==> config.mk <==
export PLATFORM = ihp-sg13g2
export DESIGN_NAME = instr_decode_flat
export DESIGN_NICKNAME = d
export VERILOG_FILES = /design/src/rtl/rv_pkg.sv /design/src/rtl/instr_decode_if.sv /design/src/rtl/instr_decode_comb.sv /design/src/rtl/instr_decode.sv /design/src/flat_wrapper.sv
export SDC_FILE = /design/constraint.sdc
export NUM_CORES = 1
export LEC_CHECK = 0
export BUFFER_PORTS_ARGS = -buffer_cell sg13g2_buf_2
export CORE_MARGIN = 20
export CORE_UTILIZATION = 30
export CTS_CLUSTER_SIZE = 6
export DETAILED_ROUTE_END_ITERATION = 12
export PLACE_DENSITY = 0.53
export RECOVER_POWER = 25
export SLEW_MARGIN = 40
export SYNTH_ARGS = -nofsm -noshare
export SYNTH_HDL_FRONTEND = slang
export SYNTH_SLANG_ARGS = --single-unit
==> constraint.sdc <==
create_clock -name clock -period 3.47 [get_ports clock]
set_input_delay 0.694 -clock clock [delete_from_list [all_inputs] [get_ports clock]]
set_output_delay 0.694 -clock clock [all_outputs]
set_load 0.02 [all_outputs]
==> src/rtl/rv_pkg.sv <==
// rv_pkg: shared constants and types for the RV32I decode stage.
//   - alu_op codes (0..19) consumed by the execute-stage ALU
//   - major opcodes and funct7 values recognised by the decoder
//   - dec_t: the bundle of decoded fields carried by the output register
package rv_pkg;

  localparam logic [5:0] ALU_ADD   = 6'd0;
  localparam logic [5:0] ALU_SUB   = 6'd1;
  localparam logic [5:0] ALU_XOR   = 6'd2;
  localparam logic [5:0] ALU_OR    = 6'd3;
  localparam logic [5:0] ALU_AND   = 6'd4;
  localparam logic [5:0] ALU_SLL   = 6'd5;
  localparam logic [5:0] ALU_SRL   = 6'd6;
  localparam logic [5:0] ALU_SRA   = 6'd7;
  localparam logic [5:0] ALU_SLT   = 6'd8;
  localparam logic [5:0] ALU_SLTU  = 6'd9;
  localparam logic [5:0] ALU_ADDI  = 6'd10;
  localparam logic [5:0] ALU_XORI  = 6'd11;
  localparam logic [5:0] ALU_ORI   = 6'd12;
  localparam logic [5:0] ALU_ANDI  = 6'd13;
  localparam logic [5:0] ALU_SLLI  = 6'd14;
  localparam logic [5:0] ALU_SRLI  = 6'd15;
  localparam logic [5:0] ALU_SRAI  = 6'd16;
  localparam logic [5:0] ALU_SLTI  = 6'd17;
  localparam logic [5:0] ALU_SLTIU = 6'd18;
  localparam logic [5:0] ALU_AUIPC = 6'd19;

  localparam logic [6:0] OP_R     = 7'b0110011;
  localparam logic [6:0] OP_IMM   = 7'b0010011;
  localparam logic [6:0] OP_LUI   = 7'b0110111;
  localparam logic [6:0] OP_AUIPC = 7'b0010111;

  localparam logic [6:0] F7_BASE = 7'b0000000;
  localparam logic [6:0] F7_ALT  = 7'b0100000;

  typedef struct packed {
    logic [5:0]  alu_op;
    logic [4:0]  rs1_addr;
    logic [4:0]  rs2_addr;
    logic [4:0]  rd_addr;
    logic [31:0] imm;
    logic        src2_imm;
    logic        reg_write;
    logic        illegal;
  } dec_t;

endpackage

==> src/rtl/instr_decode_if.sv <==
// instr_decode_if: handshake and decoded-field bundle of the decode stage.
//   master: upstream fetch + downstream execute side (drives in_*, flush, out_ready)
//   slave : the decode stage (drives in_ready, out_valid and all decoded fields)
interface instr_decode_if #(
  parameter int unsigned PC_W = 6
);
  logic            in_valid;
  logic            in_ready;
  logic [31:0]     in_instr;
  logic [PC_W-1:0] in_pc;
  logic            flush;
  logic            out_valid;
  logic            out_ready;
  logic [5:0]      alu_op;
  logic [4:0]      rs1_addr;
  logic [4:0]      rs2_addr;
  logic [4:0]      rd_addr;
  logic [31:0]     imm;
  logic            src2_imm;
  logic            reg_write;
  logic            illegal;
  logic [PC_W-1:0] pc_out;

  modport master (
    output in_valid, in_instr, in_pc, flush, out_ready,
    input  in_ready, out_valid, alu_op, rs1_addr, rs2_addr, rd_addr,
           imm, src2_imm, reg_write, illegal, pc_out
  );

  modport slave (
    input  in_valid, in_instr, in_pc, flush, out_ready,
    output in_ready, out_valid, alu_op, rs1_addr, rs2_addr, rd_addr,
           imm, src2_imm, reg_write, illegal, pc_out
  );
endinterface

==> src/rtl/instr_decode_comb.sv <==
// instr_decode_comb: purely combinational RV32I decode (R-type, I-type ALU,
// LUI, AUIPC) of one instruction word into the dec_t field bundle.
//   i_instr : raw 32-bit instruction
//   o_dec   : decoded fields; unsupported/malformed words give illegal=1
//             with every other field zero
module instr_decode_comb
  import rv_pkg::*;
(
  input  logic [31:0] i_instr,
  output dec_t        o_dec
);

  logic [6:0] w_opcode;
  logic [2:0] w_f3;
  logic [6:0] w_f7;
  logic       w_alt;
  logic       w_r_legal;
  logic       w_i_legal;

  assign w_opcode = i_instr[6:0];
  assign w_f3     = i_instr[14:12];
  assign w_f7     = i_instr[31:25];
  assign w_alt    = (w_f7 == F7_ALT);

  // The alternate funct7 only exists for SUB and SRA.
  assign w_r_legal = (w_f7 == F7_BASE) ||
                     (w_alt && ((w_f3 == 3'b000) || (w_f3 == 3'b101)));

  // Shift-immediates reuse instr[31:25] as funct7; other I-ops carry imm there.
  assign w_i_legal = (w_f3 == 3'b001) ? (w_f7 == F7_BASE) :
                     (w_f3 == 3'b101) ? ((w_f7 == F7_BASE) || w_alt) :
                                        1'b1;

  always_comb begin
    o_dec         = '0;
    o_dec.illegal = 1'b1;
    case (w_opcode)
      OP_R: begin
        if (w_r_legal) begin
          o_dec.illegal   = 1'b0;
          o_dec.reg_write = 1'b1;
          o_dec.rs1_addr  = i_instr[19:15];
          o_dec.rs2_addr  = i_instr[24:20];
          o_dec.rd_addr   = i_instr[11:7];
          case (w_f3)
            3'b000:  o_dec.alu_op = w_alt ? ALU_SUB : ALU_ADD;
            3'b001:  o_dec.alu_op = ALU_SLL;
            3'b010:  o_dec.alu_op = ALU_SLT;
            3'b011:  o_dec.alu_op = ALU_SLTU;
            3'b100:  o_dec.alu_op = ALU_XOR;
            3'b101:  o_dec.alu_op = w_alt ? ALU_SRA : ALU_SRL;
            3'b110:  o_dec.alu_op = ALU_OR;
            default: o_dec.alu_op = ALU_AND;
          endcase
        end
      end
      OP_IMM: begin
        if (w_i_legal) begin
          o_dec.illegal   = 1'b0;
          o_dec.reg_write = 1'b1;
          o_dec.src2_imm  = 1'b1;
          o_dec.rs1_addr  = i_instr[19:15];
          o_dec.rd_addr   = i_instr[11:7];
          o_dec.imm       = {{20{i_instr[31]}}, i_instr[31:20]};
          case (w_f3)
            3'b000:  o_dec.alu_op = ALU_ADDI;
            3'b001:  begin
              o_dec.alu_op = ALU_SLLI;
              o_dec.imm    = {27'd0, i_instr[24:20]};
            end
            3'b010:  o_dec.alu_op = ALU_SLTI;
            3'b011:  o_dec.alu_op = ALU_SLTIU;
            3'b100:  o_dec.alu_op = ALU_XORI;
            3'b101:  begin
              o_dec.alu_op = i_instr[30] ? ALU_SRAI : ALU_SRLI;
              o_dec.imm    = {27'd0, i_instr[24:20]};
            end
            3'b110:  o_dec.alu_op = ALU_ORI;
            default: o_dec.alu_op = ALU_ANDI;
          endcase
        end
      end
      // LUI is executed as x0 + upper-immediate on the ADDI path.
      OP_LUI: begin
        o_dec.illegal   = 1'b0;
        o_dec.reg_write = 1'b1;
        o_dec.src2_imm  = 1'b1;
        o_dec.alu_op    = ALU_ADDI;
        o_dec.rd_addr   = i_instr[11:7];
        o_dec.imm       = {i_instr[31:12], 12'd0};
      end
      // AUIPC passes the raw 20-bit field; the ALU does the <<12 and adds pc.
      OP_AUIPC: begin
        o_dec.illegal   = 1'b0;
        o_dec.reg_write = 1'b1;
        o_dec.src2_imm  = 1'b1;
        o_dec.alu_op    = ALU_AUIPC;
        o_dec.rd_addr   = i_instr[11:7];
        o_dec.imm       = {12'd0, i_instr[31:12]};
      end
      default: ;
    endcase
  end

endmodule

==> src/rtl/instr_decode.sv <==
// instr_decode: RV32I decode stage with a single registered output entry.
//   clock : rising-edge clock
//   reset : asynchronous active-low reset
//   io    : instr_decode_if.slave -- valid/ready input (in_*), flush,
//           valid/ready output and the decoded ALU control fields
module instr_decode
  import rv_pkg::*;
#(
  parameter int unsigned PC_W = 6
) (
  input  logic           clock,
  input  logic           reset,
  instr_decode_if.slave  io
);

  logic            r_valid;
  dec_t            r_dec;
  logic [PC_W-1:0] r_pc;
  dec_t            w_dec;
  logic            w_take;

  instr_decode_comb u_comb (
    .i_instr (io.in_instr),
    .o_dec   (w_dec)
  );

  assign io.in_ready = !r_valid || io.out_ready;
  // Flush wins: an input presented in the flush cycle is never captured.
  assign w_take      = io.in_valid && io.in_ready && !io.flush;

  always_ff @(posedge clock or negedge reset) begin
    if (!reset) begin
      r_valid <= 1'b0;
      r_dec   <= '0;
      r_pc    <= '0;
    end else if (io.flush) begin
      r_valid <= 1'b0;
    end else if (w_take) begin
      r_valid <= 1'b1;
      r_dec   <= w_dec;
      r_pc    <= io.in_pc;
    end else if (io.out_ready) begin
      r_valid <= 1'b0;
    end
  end

  assign io.out_valid = r_valid;
  assign io.alu_op    = r_dec.alu_op;
  assign io.rs1_addr  = r_dec.rs1_addr;
  assign io.rs2_addr  = r_dec.rs2_addr;
  assign io.rd_addr   = r_dec.rd_addr;
  assign io.imm       = r_dec.imm;
  assign io.src2_imm  = r_dec.src2_imm;
  assign io.reg_write = r_dec.reg_write;
  assign io.illegal   = r_dec.illegal;
  assign io.pc_out    = r_pc;

endmodule

==> src/flat_wrapper.sv <==
// flat-port wrapper written by rule: the top's interface ports become plain ports
module instr_decode_flat import rv_pkg::*;
#(
  parameter int unsigned PC_W = 6
)
  (clock, reset, io_in_valid, io_in_instr, io_in_pc, io_flush, io_out_ready, io_in_ready, io_out_valid, io_alu_op, io_rs1_addr, io_rs2_addr, io_rd_addr, io_imm, io_src2_imm, io_reg_write, io_illegal, io_pc_out);
  instr_decode_if #(.PC_W(PC_W)) io_i ();
  input  logic clock;
  input  logic reset;
  input wire logic [$bits(io_i.in_valid)-1:0] io_in_valid;
  input wire logic [$bits(io_i.in_instr)-1:0] io_in_instr;
  input wire logic [$bits(io_i.in_pc)-1:0] io_in_pc;
  input wire logic [$bits(io_i.flush)-1:0] io_flush;
  input wire logic [$bits(io_i.out_ready)-1:0] io_out_ready;
  output wire logic [$bits(io_i.in_ready)-1:0] io_in_ready;
  output wire logic [$bits(io_i.out_valid)-1:0] io_out_valid;
  output wire logic [$bits(io_i.alu_op)-1:0] io_alu_op;
  output wire logic [$bits(io_i.rs1_addr)-1:0] io_rs1_addr;
  output wire logic [$bits(io_i.rs2_addr)-1:0] io_rs2_addr;
  output wire logic [$bits(io_i.rd_addr)-1:0] io_rd_addr;
  output wire logic [$bits(io_i.imm)-1:0] io_imm;
  output wire logic [$bits(io_i.src2_imm)-1:0] io_src2_imm;
  output wire logic [$bits(io_i.reg_write)-1:0] io_reg_write;
  output wire logic [$bits(io_i.illegal)-1:0] io_illegal;
  output wire logic [$bits(io_i.pc_out)-1:0] io_pc_out;
  assign io_i.in_valid = io_in_valid;
  assign io_i.in_instr = io_in_instr;
  assign io_i.in_pc = io_in_pc;
  assign io_i.flush = io_flush;
  assign io_i.out_ready = io_out_ready;
  assign io_in_ready = io_i.in_ready;
  assign io_out_valid = io_i.out_valid;
  assign io_alu_op = io_i.alu_op;
  assign io_rs1_addr = io_i.rs1_addr;
  assign io_rs2_addr = io_i.rs2_addr;
  assign io_rd_addr = io_i.rd_addr;
  assign io_imm = io_i.imm;
  assign io_src2_imm = io_i.src2_imm;
  assign io_reg_write = io_i.reg_write;
  assign io_illegal = io_i.illegal;
  assign io_pc_out = io_i.pc_out;
  instr_decode #(.PC_W(PC_W)) u_core (.clock(clock), .reset(reset), .io(io_i));
endmodule
==> results of run 1 <==
-- layer usage --
layer,up-vias,wire length (um),track usage
Metal1,1476,-,-
Metal2,1275,7470,0.1529
Metal3,33,6895,0.1093
Metal4,0,162,0
Metal5,-,0,0
-- Yosys cell counts (all sizes together) --
master,count,share of area
nand3,30,0.049
tielo,1,0.0013
or4,3,0.0084
and2,7,0.011
o21ai,18,0.029
nor2,8,0.010
nor2b,4,0.0065
nand3b,4,0.0091
mux2,11,0.036
inv,27,0.026
xnor2,1,0.0026
or2,3,0.0049
a21oi,27,0.045
a21o,9,0.020
nand4,1,0.0019
nor3,7,0.013
dfrbpq,62,0.54
and3,1,0.0023
nand2b,13,0.021
a22oi,23,0.045
buf,22,0.035
nor4,3,0.0097
nand2,55,0.071
-- final cells by class --
cell class	instances	area, um2	area share
clock inverter	2	10.89	0.001556
tie	1	7.258	0.001037
timing repair buffer	138	1190	0.1701
sequential	62	3037	0.4340
multi-input combinational	228	2214	0.3163
clock buffer	17	391.9	0.05600
inverter	27	147.0	0.02100
-- power groups by stage --
stage / combinational (mW) / sequential [mW] / clock (mW)
detailed placement: 0.184 / 1.05 / 0
floorplan: 0.0634 / 1.07 / 0
global placement: 0.184 / 1.04 / 0
global route: 0.200 / 1.04 / 0.597
CTS: 0.185 / 1.04 / 0.572
finish: 0.181 / 1.04 / 0.554
-- logic make-up (layout without fill, tap and decap cells) --
group / count (synthesis) / after routing
DFF: 62 / 62
other: 1 / 1
xor gates and xnor gates: 1 / 1
buffers and inverters: 49 / 184
muxes: 11 / 11
AOI/OAI and AO/OA: 77 / 77
and+or+nand+nor: 139 / 139
-- flip-flops by register name, indices dropped and copies added (netlist names) --
register,flops
u_core.io.imm,32
u_core.io.pc_out,6
u_core.io.alu_op,5
u_core.io.rd_addr,5
u_core.io.rs1_addr,5
u_core.io.rs2_addr,5
u_core.io.illegal,1
u_core.io.out_valid,1
u_core.io.reg_write,1
u_core.io.src2_imm,1
-- worst max-delay path: cells and delay by family --
kind | cells | cell delay [ps]
buffers and inverters | 2 | 180
and+or+nand+nor | 1 | 120
-- worst min path at each step --
| stage | from | to | cells past startpoint |
|---|---|---|---|
| after detailed placement | u_core.io.src2_imm | u_core.io.src2_imm | 2 |
| after CTS | u_core.io.src2_imm | u_core.io.src2_imm | 2 |
| final | u_core.io.src2_imm | u_core.io.src2_imm | 2 |
| after global placement | u_core.io.imm[14] | u_core.io.imm[14] | 2 |
| after global routing | u_core.io.src2_imm | u_core.io.src2_imm | 2 |
| after floorplan | u_core.io.imm[13] | u_core.io.imm[13] | 2 |
-- stage by stage --
stage               area, um2  setup slack, ps    util
floorplan                5603             1858       -
global placement         6597             1433  0.3658
detailed placement       6597             1470  0.3658
CTS                      7000             1773  0.3881
global route             6998             1705  0.3880
finish                   6998             1775  0.3880
==> impl_metrics.json, run 1 <==
{
  "p_clk_frac": 0.313,
  "io_pins": 107,
  "core-area_mm2": 0.01804,
  "via_per_inst": 5.861,
  "grt.overflow.total": 0,
  "crit_type": "input port to output port",
  "nets": 518,
  "hold_ws_ps": 287.4,
  "syn_to_final_growth_pct": 24.90,
  "routed-via-count": 2784,
  "reg2reg_from": "u_core.io.out_valid",
  "synth_comb_area_leader": "simple AND/OR/NAND/NOR gates",
  "cpPeakStageDelay_ps": 130,
  "violations": "max-fanout violations",
  "synth_xor_area_frac": 0.002591,
  "netlist_area_mm2": 0.005603,
  "finalCritPeriodShare": 0.4884,
  "drive_above_1_share": 0.2674,
  "crit_fanout": 4,
  "synth_compound_area_frac": 0.1388,
  "drv_slew": 0,
  "fill_cells": 1176,
  "ys_seq_area_frac": 0.5422,
  "hold_viol": 0,
  "wl_per_cell_um": 30.59,
  "final_common_cell": "buf_2",
  "clock-sinks": 62,
  "finalSetupTns_ps": 0,
  "netlist_instances": 340,
  "crit_path_frequent_cell": "buf_2",
  "cp-start-kind": "input port",
  "nWellTaps": 0,
  "grt_max_degree": 17,
  "grt_antenna_before_repair": 0,
  "skew_ps": 3.647,
  "peakVddDrop_uv": 2927,
  "grt_usage": 0.06434,
  "endpoint_kind": "output port",
  "cp-startpoint": "io_out_ready",
  "first_global_vias": 3037,
  "clock_latency_ps": 330,
  "dp_cells": 456,
  "die_w_um": 176.7,
  "synth_area_per_cell_um2": 16.48,
  "synthMuxAreaShare": 0.03563,
  "port_buffers": 105,
  "syn-num-nets": 383,
  "crit_slowest_cell": "buf_2",
  "antennaDiodeCount": 0,
  "crit_chain": "buf_2 > nand2b_1 > buf_2",
  "power.switching_uw": 328.9,
  "core.rowCount": 35,
  "pwr-share-comb": 0.102,
  "reg2regPathDepth": 7,
  "start_util": 0.3107,
  "dieHeight_um": 176.7,
  "clk_pin_slew_ps": 30,
  "hpwl_um": 11740,
  "firstDrtPassIters": 7,
  "worst_pin_slew_ps": 509.7,
  "ant_nets": 0,
  "clock_path_buffers": 2,
  "drv_fanout": 1,
  "power_mw": 1.771,
  "reg2reg_slack_ps": 2100,
  "numCtsBuffers": 17,
  "seqPwrFrac": 0.585,
  "slew_headroom": 0.7967,
  "min_path_type": "flip-flop to flip-flop",
  "p_sw_frac": 0.1857,
  "yosys.cell_types.count": 30,
  "leakagePower_nw": 722.1,
  "timing.rr.end": "u_core.io.rd_addr[2]",
  "min_period_ps": 1695,
  "post_cts.repair.setup_buffers": 0,
  "cap_violations": 0,
  "ys_warn_count": 1,
  "final_cells": 475,
  "critPathRequiredTime_ps": 2780,
  "grt_pass1_wl_um": 21770,
  "status": "complete, but fails checks",
  "fmax_mhz": 590.1,
  "gp_congestion": 0.5234,
  "dieArea_mm2": 0.03121,
  "routed_wl_um": 14530,
  "dr.first_iter.drc_count": 128,
  "internal-power_mw": 1.441,
  "postCtsHoldBufs": 0,
  "cts_htree_levels": 4,
  "ctsResizeCount": 0,
  "powerDensity_mw_per_mm2": 253.1,
  "synth_seq_cells": 62,
  "cts_root_buffer": "buf_4",
  "final_cell_mix": "104 x buf_2, 62 x dfrbpq_1, 55 x nand2_1",
  "drc": 0,
  "arrival_ps": 1000,
  "setup_viol": 0,
  "synth-simple-area-share": 0.2180,
  "rsz0062_at_grt": "false",
  "tritoncts": "done",
  "endpoint": "io_in_ready"
}
(Power assumes the default switching activity.)
==> inputs of run 2 (changes only) <==
==> constraint.sdc (replaced) <==
create_clock -name clock -period 1.65 [get_ports clock]
set_input_delay 0.33 -clock clock [delete_from_list [all_inputs] [get_ports clock]]
set_output_delay 0.33 -clock clock [all_outputs]
set_load 0.02 [all_outputs]
==> run 2 against run 1 <==
- the flow still finishes with violations (max-fanout violations)
- sequential power grew 110%
- routed wire length grew 1.0%
- combinational power grew 110%
- largest cell class unchanged
- die area is the same
- clock-buffer cell count is the same
- core utilization grew 0.79 points
- non-clock buffer count grew 10
- sequential share of layout area shrank 0.87 points
- total power grew 110%
- clock power grew 110%
==> impl_metrics.json, run 2 (same netlist as run 1, synthesis figures left out) <==
{
  "status": "complete, but fails checks",
  "violations": "max-fanout violations",
  "timing.final.ws_setup_ps": 412.1,
  "worst_pin_slew_ps": 314.0,
  "final_util": 0.3960,
  "critPathRequiredTime_ps": 1850,
  "drc": 0,
  "drive_above_1_share": 0.2866,
  "antennaDiodeCount": 0,
  "first_global_vias": 3203,
  "clock_latency_ps": 330,
  "ctsResizeCount": 0,
  "drv_slew": 0,
  "grt_antenna_before_repair": 0,
  "routed_wl_um": 14680,
  "routed-via-count": 2839,
  "min_path_type": "input port to flip-flop",
  "nWellTaps": 0,
  "cts_htree_levels": 4,
  "power.switching_uw": 679.5,
  "crit_fanout": 6,
  "nets": 528,
  "largest_reg_flops": 32,
  "post_cts.repair.setup_buffers": 0,
  "clk_pin_slew_ps": 30,
  "grt_usage": 0.06561,
  "fin_area_mm2": 0.007141,
  "final_common_cell": "buf_2",
  "seqPwrFrac": 0.586,
  "clock_path_buffers": 2,
  "die_w_um": 176.7,
  "rsz0062_at_grt": "false",
  "grt_max_degree": 17,
  "drv_fanout": 1,
  "crit_slowest_cell": "a21oi_1",
  "final_cell_mix": "112 x buf_2, 62 x dfrbpq_1, 55 x nand2_1",
  "finalSetupTns_ps": 0,
  "p_sw_frac": 0.1827,
  "cts_root_buffer": "buf_4",
  "dr.first_iter.drc_count": 125,
  "core-area_mm2": 0.01804,
  "leakagePower_nw": 708.1,
  "slew_headroom": 0.8748,
  "io_pins": 107,
  "clock-sinks": 62,
  "numCtsBuffers": 17,
  "gp_congestion": 0.5229,
  "start_util": 0.3107,
  "hold_viol": 0,
  "port_buffers": 105,
  "fmax_mhz": 807.8,
  "grt.overflow.total": 0,
  "ant_nets": 0,
  "cpPeakStageDelay_ps": 270,
  "pwr-share-comb": 0.105,
  "core.rowCount": 35,
  "dp_cells": 466,
  "pre_cts_ws_ps": 88.33,
  "crit_chain": "buf_2 > nand3b_1 > or4_2 > a21oi_1 > buf_8 > a21oi_1 > o21ai_1",
  "dieArea_mm2": 0.03121,
  "arrival_ps": 1440,
  "internal-power_mw": 3.038,
  "p_clk_frac": 0.309,
  "final_cells": 485,
  "tritoncts": "done",
  "setup_viol": 0,
  "endpoint_kind": "flip-flop",
  "hpwl_um": 11920,
  "peakVddDrop_uv": 11720,
  "crit_type": "input port to flip-flop",
  "placed_area_mm2": 0.006746,
  "finalCritPeriodShare": 0.7503,
  "cp-start-kind": "input port",
  "grt_pass1_wl_um": 22350,
  "crit_path_frequent_cell": "a21oi_1",
  "syn_to_final_growth_pct": 27.46,
  "via_per_inst": 5.854,
  "path_buf_inv": 2,
  "skew_ps": 5.666,
  "firstDrtPassIters": 4,
  "min_period_ps": 1238,
  "powerDensity_mw_per_mm2": 520.7,
  "cap_violations": 0,
  "dieHeight_um": 176.7,
  "path_delay_family": "simple AND/OR/NAND/NOR gates",
  "postCtsHoldBufs": 0,
  "wl_per_cell_um": 30.27,
  "fill_cells": 1199
}
==> run 2: cell count changes in the layout (fill, tap and decap cells not counted), sizes merged <==
| cell | before | now |
|---|---|---|
| buf | 155 | 165 |
==> run 2: stage by stage <==
stage | power, mW | hold WS, ps
2_1_floorplan | 2.388 | 321.4
6_report | 3.718 | 118.6
5_1_grt | 3.859 | 101.7
4_1_cts | 3.758 | 104.7
3_3_place_gp | 2.594 | 274.6
3_5_place_dp | 2.598 | 276.0
==> run 2: power by group through the flow <==
stage	Clock (mW)	Combinational, mW	Sequential (mW)
after CTS	1.18	0.399	2.18
after global routing	1.24	0.431	2.19
final	1.15	0.389	2.18
after global placement	0	0.397	2.20
after floorplan	0	0.133	2.25
after detailed placement	0	0.398	2.20
==> run 2: worst register-to-register path: cells and delay by family, from the launching register on <==
family	cells	stage delay, ps
AND/OR/NAND/NOR	3	380
buffers and inverters	3	440
AO/OA/AOI/OAI	1	70
flip-flops	1	190
==> run 2: area by class of cell <==
type                    count  area (um2)  area share
multi-input cells         228        2214      0.3100
inverters                  27       147.0     0.02058
clock buffers              17       391.9     0.05488
flip-flops and latches     62        3037      0.4253
clock inverters             2       10.89    0.001524
repair buffers            148        1334      0.1867
tie cells                   1       7.258    0.001016
==> run 2: final timing paths <==
kind	startpoint	endpoint	slack, ps	cells past startpoint
worst max-delay path	io_in_instr[6]	u_core.io.alu_op[4]	410	7
worst min register to register	u_core.io.imm[13]	u_core.io.imm[13]	290	2
worst min-delay path	io_flush	u_core.io.out_valid	120	2
min in group asynchronous	reset	u_core.io.rs2_addr[2]	370	1
worst max register to register	u_core.io.out_valid	u_core.io.rd_addr[3]	450	7
max in group asynchronous	reset	u_core.io.imm[27]	790	3
==> run 2: layer usage <==
metal   wire (um)  share of wire  track usage
Metal2       7711           0.53       0.1574
Metal3       6812           0.46       0.1103
Metal4        156          0.011            0
Metal5          0              0            0
==> inputs of run 3 (changes only) <==
--- a/config.mk
+++ b/config.mk
@@ -10,7 +10,7 @@
 export CORE_UTILIZATION = 30
 export CTS_CLUSTER_SIZE = 6
 export DETAILED_ROUTE_END_ITERATION = 12
-export PLACE_DENSITY = 0.53
+export PLACE_DENSITY = 0.55
 export RECOVER_POWER = 25
 export SLEW_MARGIN = 40
 export SYNTH_ARGS = -nofsm -noshare
==> constraint.sdc (replaced) <==
create_clock -name clock -period 1.11 [get_ports clock]
set_input_delay 0.222 -clock clock [delete_from_list [all_inputs] [get_ports clock]]
set_output_delay 0.222 -clock clock [all_outputs]
set_load 0.02 [all_outputs]
==> run 3 against run 2 <==
- the flow still finishes with violations (max-fanout violations)
- clock skew rose by 6.1 ps
- critical endpoint is now io_in_ready
- die area unchanged
- global-route usage up 0.076 points
- routed wire length grew 3.0%
- worst hold slack worse by 65 ps
- non-clock buffer count rose by 49
- final area is 7.1% higher
- total power is 51% higher
- core utilization rose by 2.8 points
- final cell count increased by 10%
- critical path depth is 4 lower
- largest cell class unchanged
==> impl_metrics.json, run 3 (same netlist as run 1, synthesis figures left out) <==
{
  "clock-sinks": 62,
  "antennaDiodeCount": 0,
  "finalCritPeriodShare": 0.9407,
  "tritoncts": "done",
  "crit_fanout": 3,
  "min_period_ps": 1044,
  "final_cell_mix": "128 x buf_2, 62 x dfrbpq_1, 54 x nand2_1",
  "final_util": 0.4242,
  "setup_viol": 0,
  "dieHeight_um": 176.7,
  "dr.first_iter.drc_count": 104,
  "power_mw": 5.599,
  "path_buf_inv": 2,
  "leakagePower_nw": 687.8,
  "largest_reg_flops": 32,
  "hpwl_um": 12480,
  "first_global_vias": 3269,
  "cap_violations": 0,
  "critPathRequiredTime_ps": 890,
  "core.rowCount": 35,
  "io_pins": 107,
  "port_buffers": 105,
  "gp_congestion": 0.5449,
  "routed-via-count": 3010,
  "drc": 0,
  "dp_cells": 508,
  "syn_to_final_growth_pct": 36.56,
  "hold_viol": 0,
  "start_util": 0.3107,
  "nets": 577,
  "slew_headroom": 0.8967,
  "wl_per_cell_um": 28.31,
  "seq_area_mm2": 0.003037,
  "multi_input_area_mm2": 0.002217,
  "grt_max_degree": 17,
  "skew_ps": 11.77,
  "peakVddDrop_uv": 7912,
  "powerDensity_mw_per_mm2": 731.8,
  "nWellTaps": 0,
  "drv_slew": 0,
  "clk_pin_slew_ps": 30,
  "clock_latency_ps": 340,
  "dieArea_mm2": 0.03121,
  "numCtsBuffers": 17,
  "cp-start-kind": "flip-flop",
  "fmax_mhz": 957.7,
  "crit_slowest_cell": "dfrbpq_1",
  "status": "complete, but fails checks",
  "grt_pass1_wl_um": 22400,
  "clock_path_buffers": 2,
  "fill_cells": 1161,
  "path_delay_family": "flip-flops",
  "grt.overflow.total": 0,
  "worst_pin_slew_ps": 258.9,
  "final_cells": 534,
  "grt_usage": 0.06637,
  "die_w_um": 176.7,
  "cts_htree_levels": 4,
  "final_common_cell": "buf_2",
  "routed_wl_um": 15120,
  "cts_root_buffer": "buf_4",
  "core-area_mm2": 0.01804,
  "drv_fanout": 1,
  "arrival_ps": 820,
  "grt_antenna_before_repair": 0,
  "rsz0062_at_grt": "true",
  "violations": "max-fanout violations",
  "crit_type": "flip-flop to output port",
  "endpoint_kind": "output port",
  "min_path_type": "input port to flip-flop",
  "drive_above_1_share": 0.3071,
  "firstDrtPassIters": 4,
  "finalSetupTns_ps": 0,
  "crit_chain": "nand2b_1 > buf_2 > buf_8",
  "via_per_inst": 5.637,
  "cpPeakStageDelay_ps": 190,
  "ant_nets": 0
}
[run 3: cell count changes in the layout (fill, tap and decap cells not counted), sizes merged]
cell,change
buf,+44
dlygate4sd3,+5
[run 3: final timing paths]
path,cells past startpoint,slack [ps],from,to
worst max-delay path,3,70,u_core.io.out_valid,io_in_ready
worst min register to register,2,290,u_core.io.imm[13],u_core.io.imm[13]
min in group asynchronous,1,190,reset,u_core.io.imm[8]
max in group asynchronous,3,370,reset,u_core.io.imm[15]
worst max register to register,7,80,u_core.io.out_valid,u_core.io.rd_addr[4]
worst min-delay path,3,50,io_in_instr[11],u_core.io.rd_addr[4]
[run 3: layer usage]
| metal | wire length [um] | GRT usage | vias to the layer above |
|---|---|---|---|
| Metal2 | 7815 | 0.1577 | 1358 |
| Metal1 | - | - | 1603 |
| Metal3 | 7072 | 0.1128 | 49 |
| Metal4 | 231 | 0 | 0 |
| Metal5 | 0 | 0 | - |
[run 3: through the flow]
stage / setup slack [ps] / hold WS (ps) / cell area, um2
after detailed placement: -206.9 / 279.3 / 7161
after global placement: -177.3 / 274.0 / 7154
final: 65.83 / 53.86 / 7651
after floorplan: 15.08 / 274.7 / 5607
after global routing: -5.134 / 1.513 / 7651
after CTS: 46.43 / 41.17 / 7581
[run 3: tightest hold or removal path, stage by stage]
cell     delay, ps
buf_2           60
nand2_1         30
a21oi_1         50
[run 3: power by group]
group	internal [mW]	switching, mW	total [mW]
clock network	1.09	0.623	1.71
registers	3.19	0.0464	3.24
logic	0.283	0.362	0.645
total	4.57	1.03	5.60
[run 3: what timing repair did]
action | in CTS | in global routing
setup endpoints to repair | 0 | 9
setup buffers | 0 | 2
endpoints found under the hold margin | 1 | 4
resized for setup | 0 | 4
hold buffers | 1 | 4
[run 3: layout make-up]
cell class / count / share of cell area
inverter: 27 / 0.01921
timing repair buffer: 197 / 0.2405
clock inverter: 2 / 0.001423
tie: 1 / 0.0009485
sequential: 62 / 0.3970
multi-input combinational: 228 / 0.2898
clock buffer: 17 / 0.05122
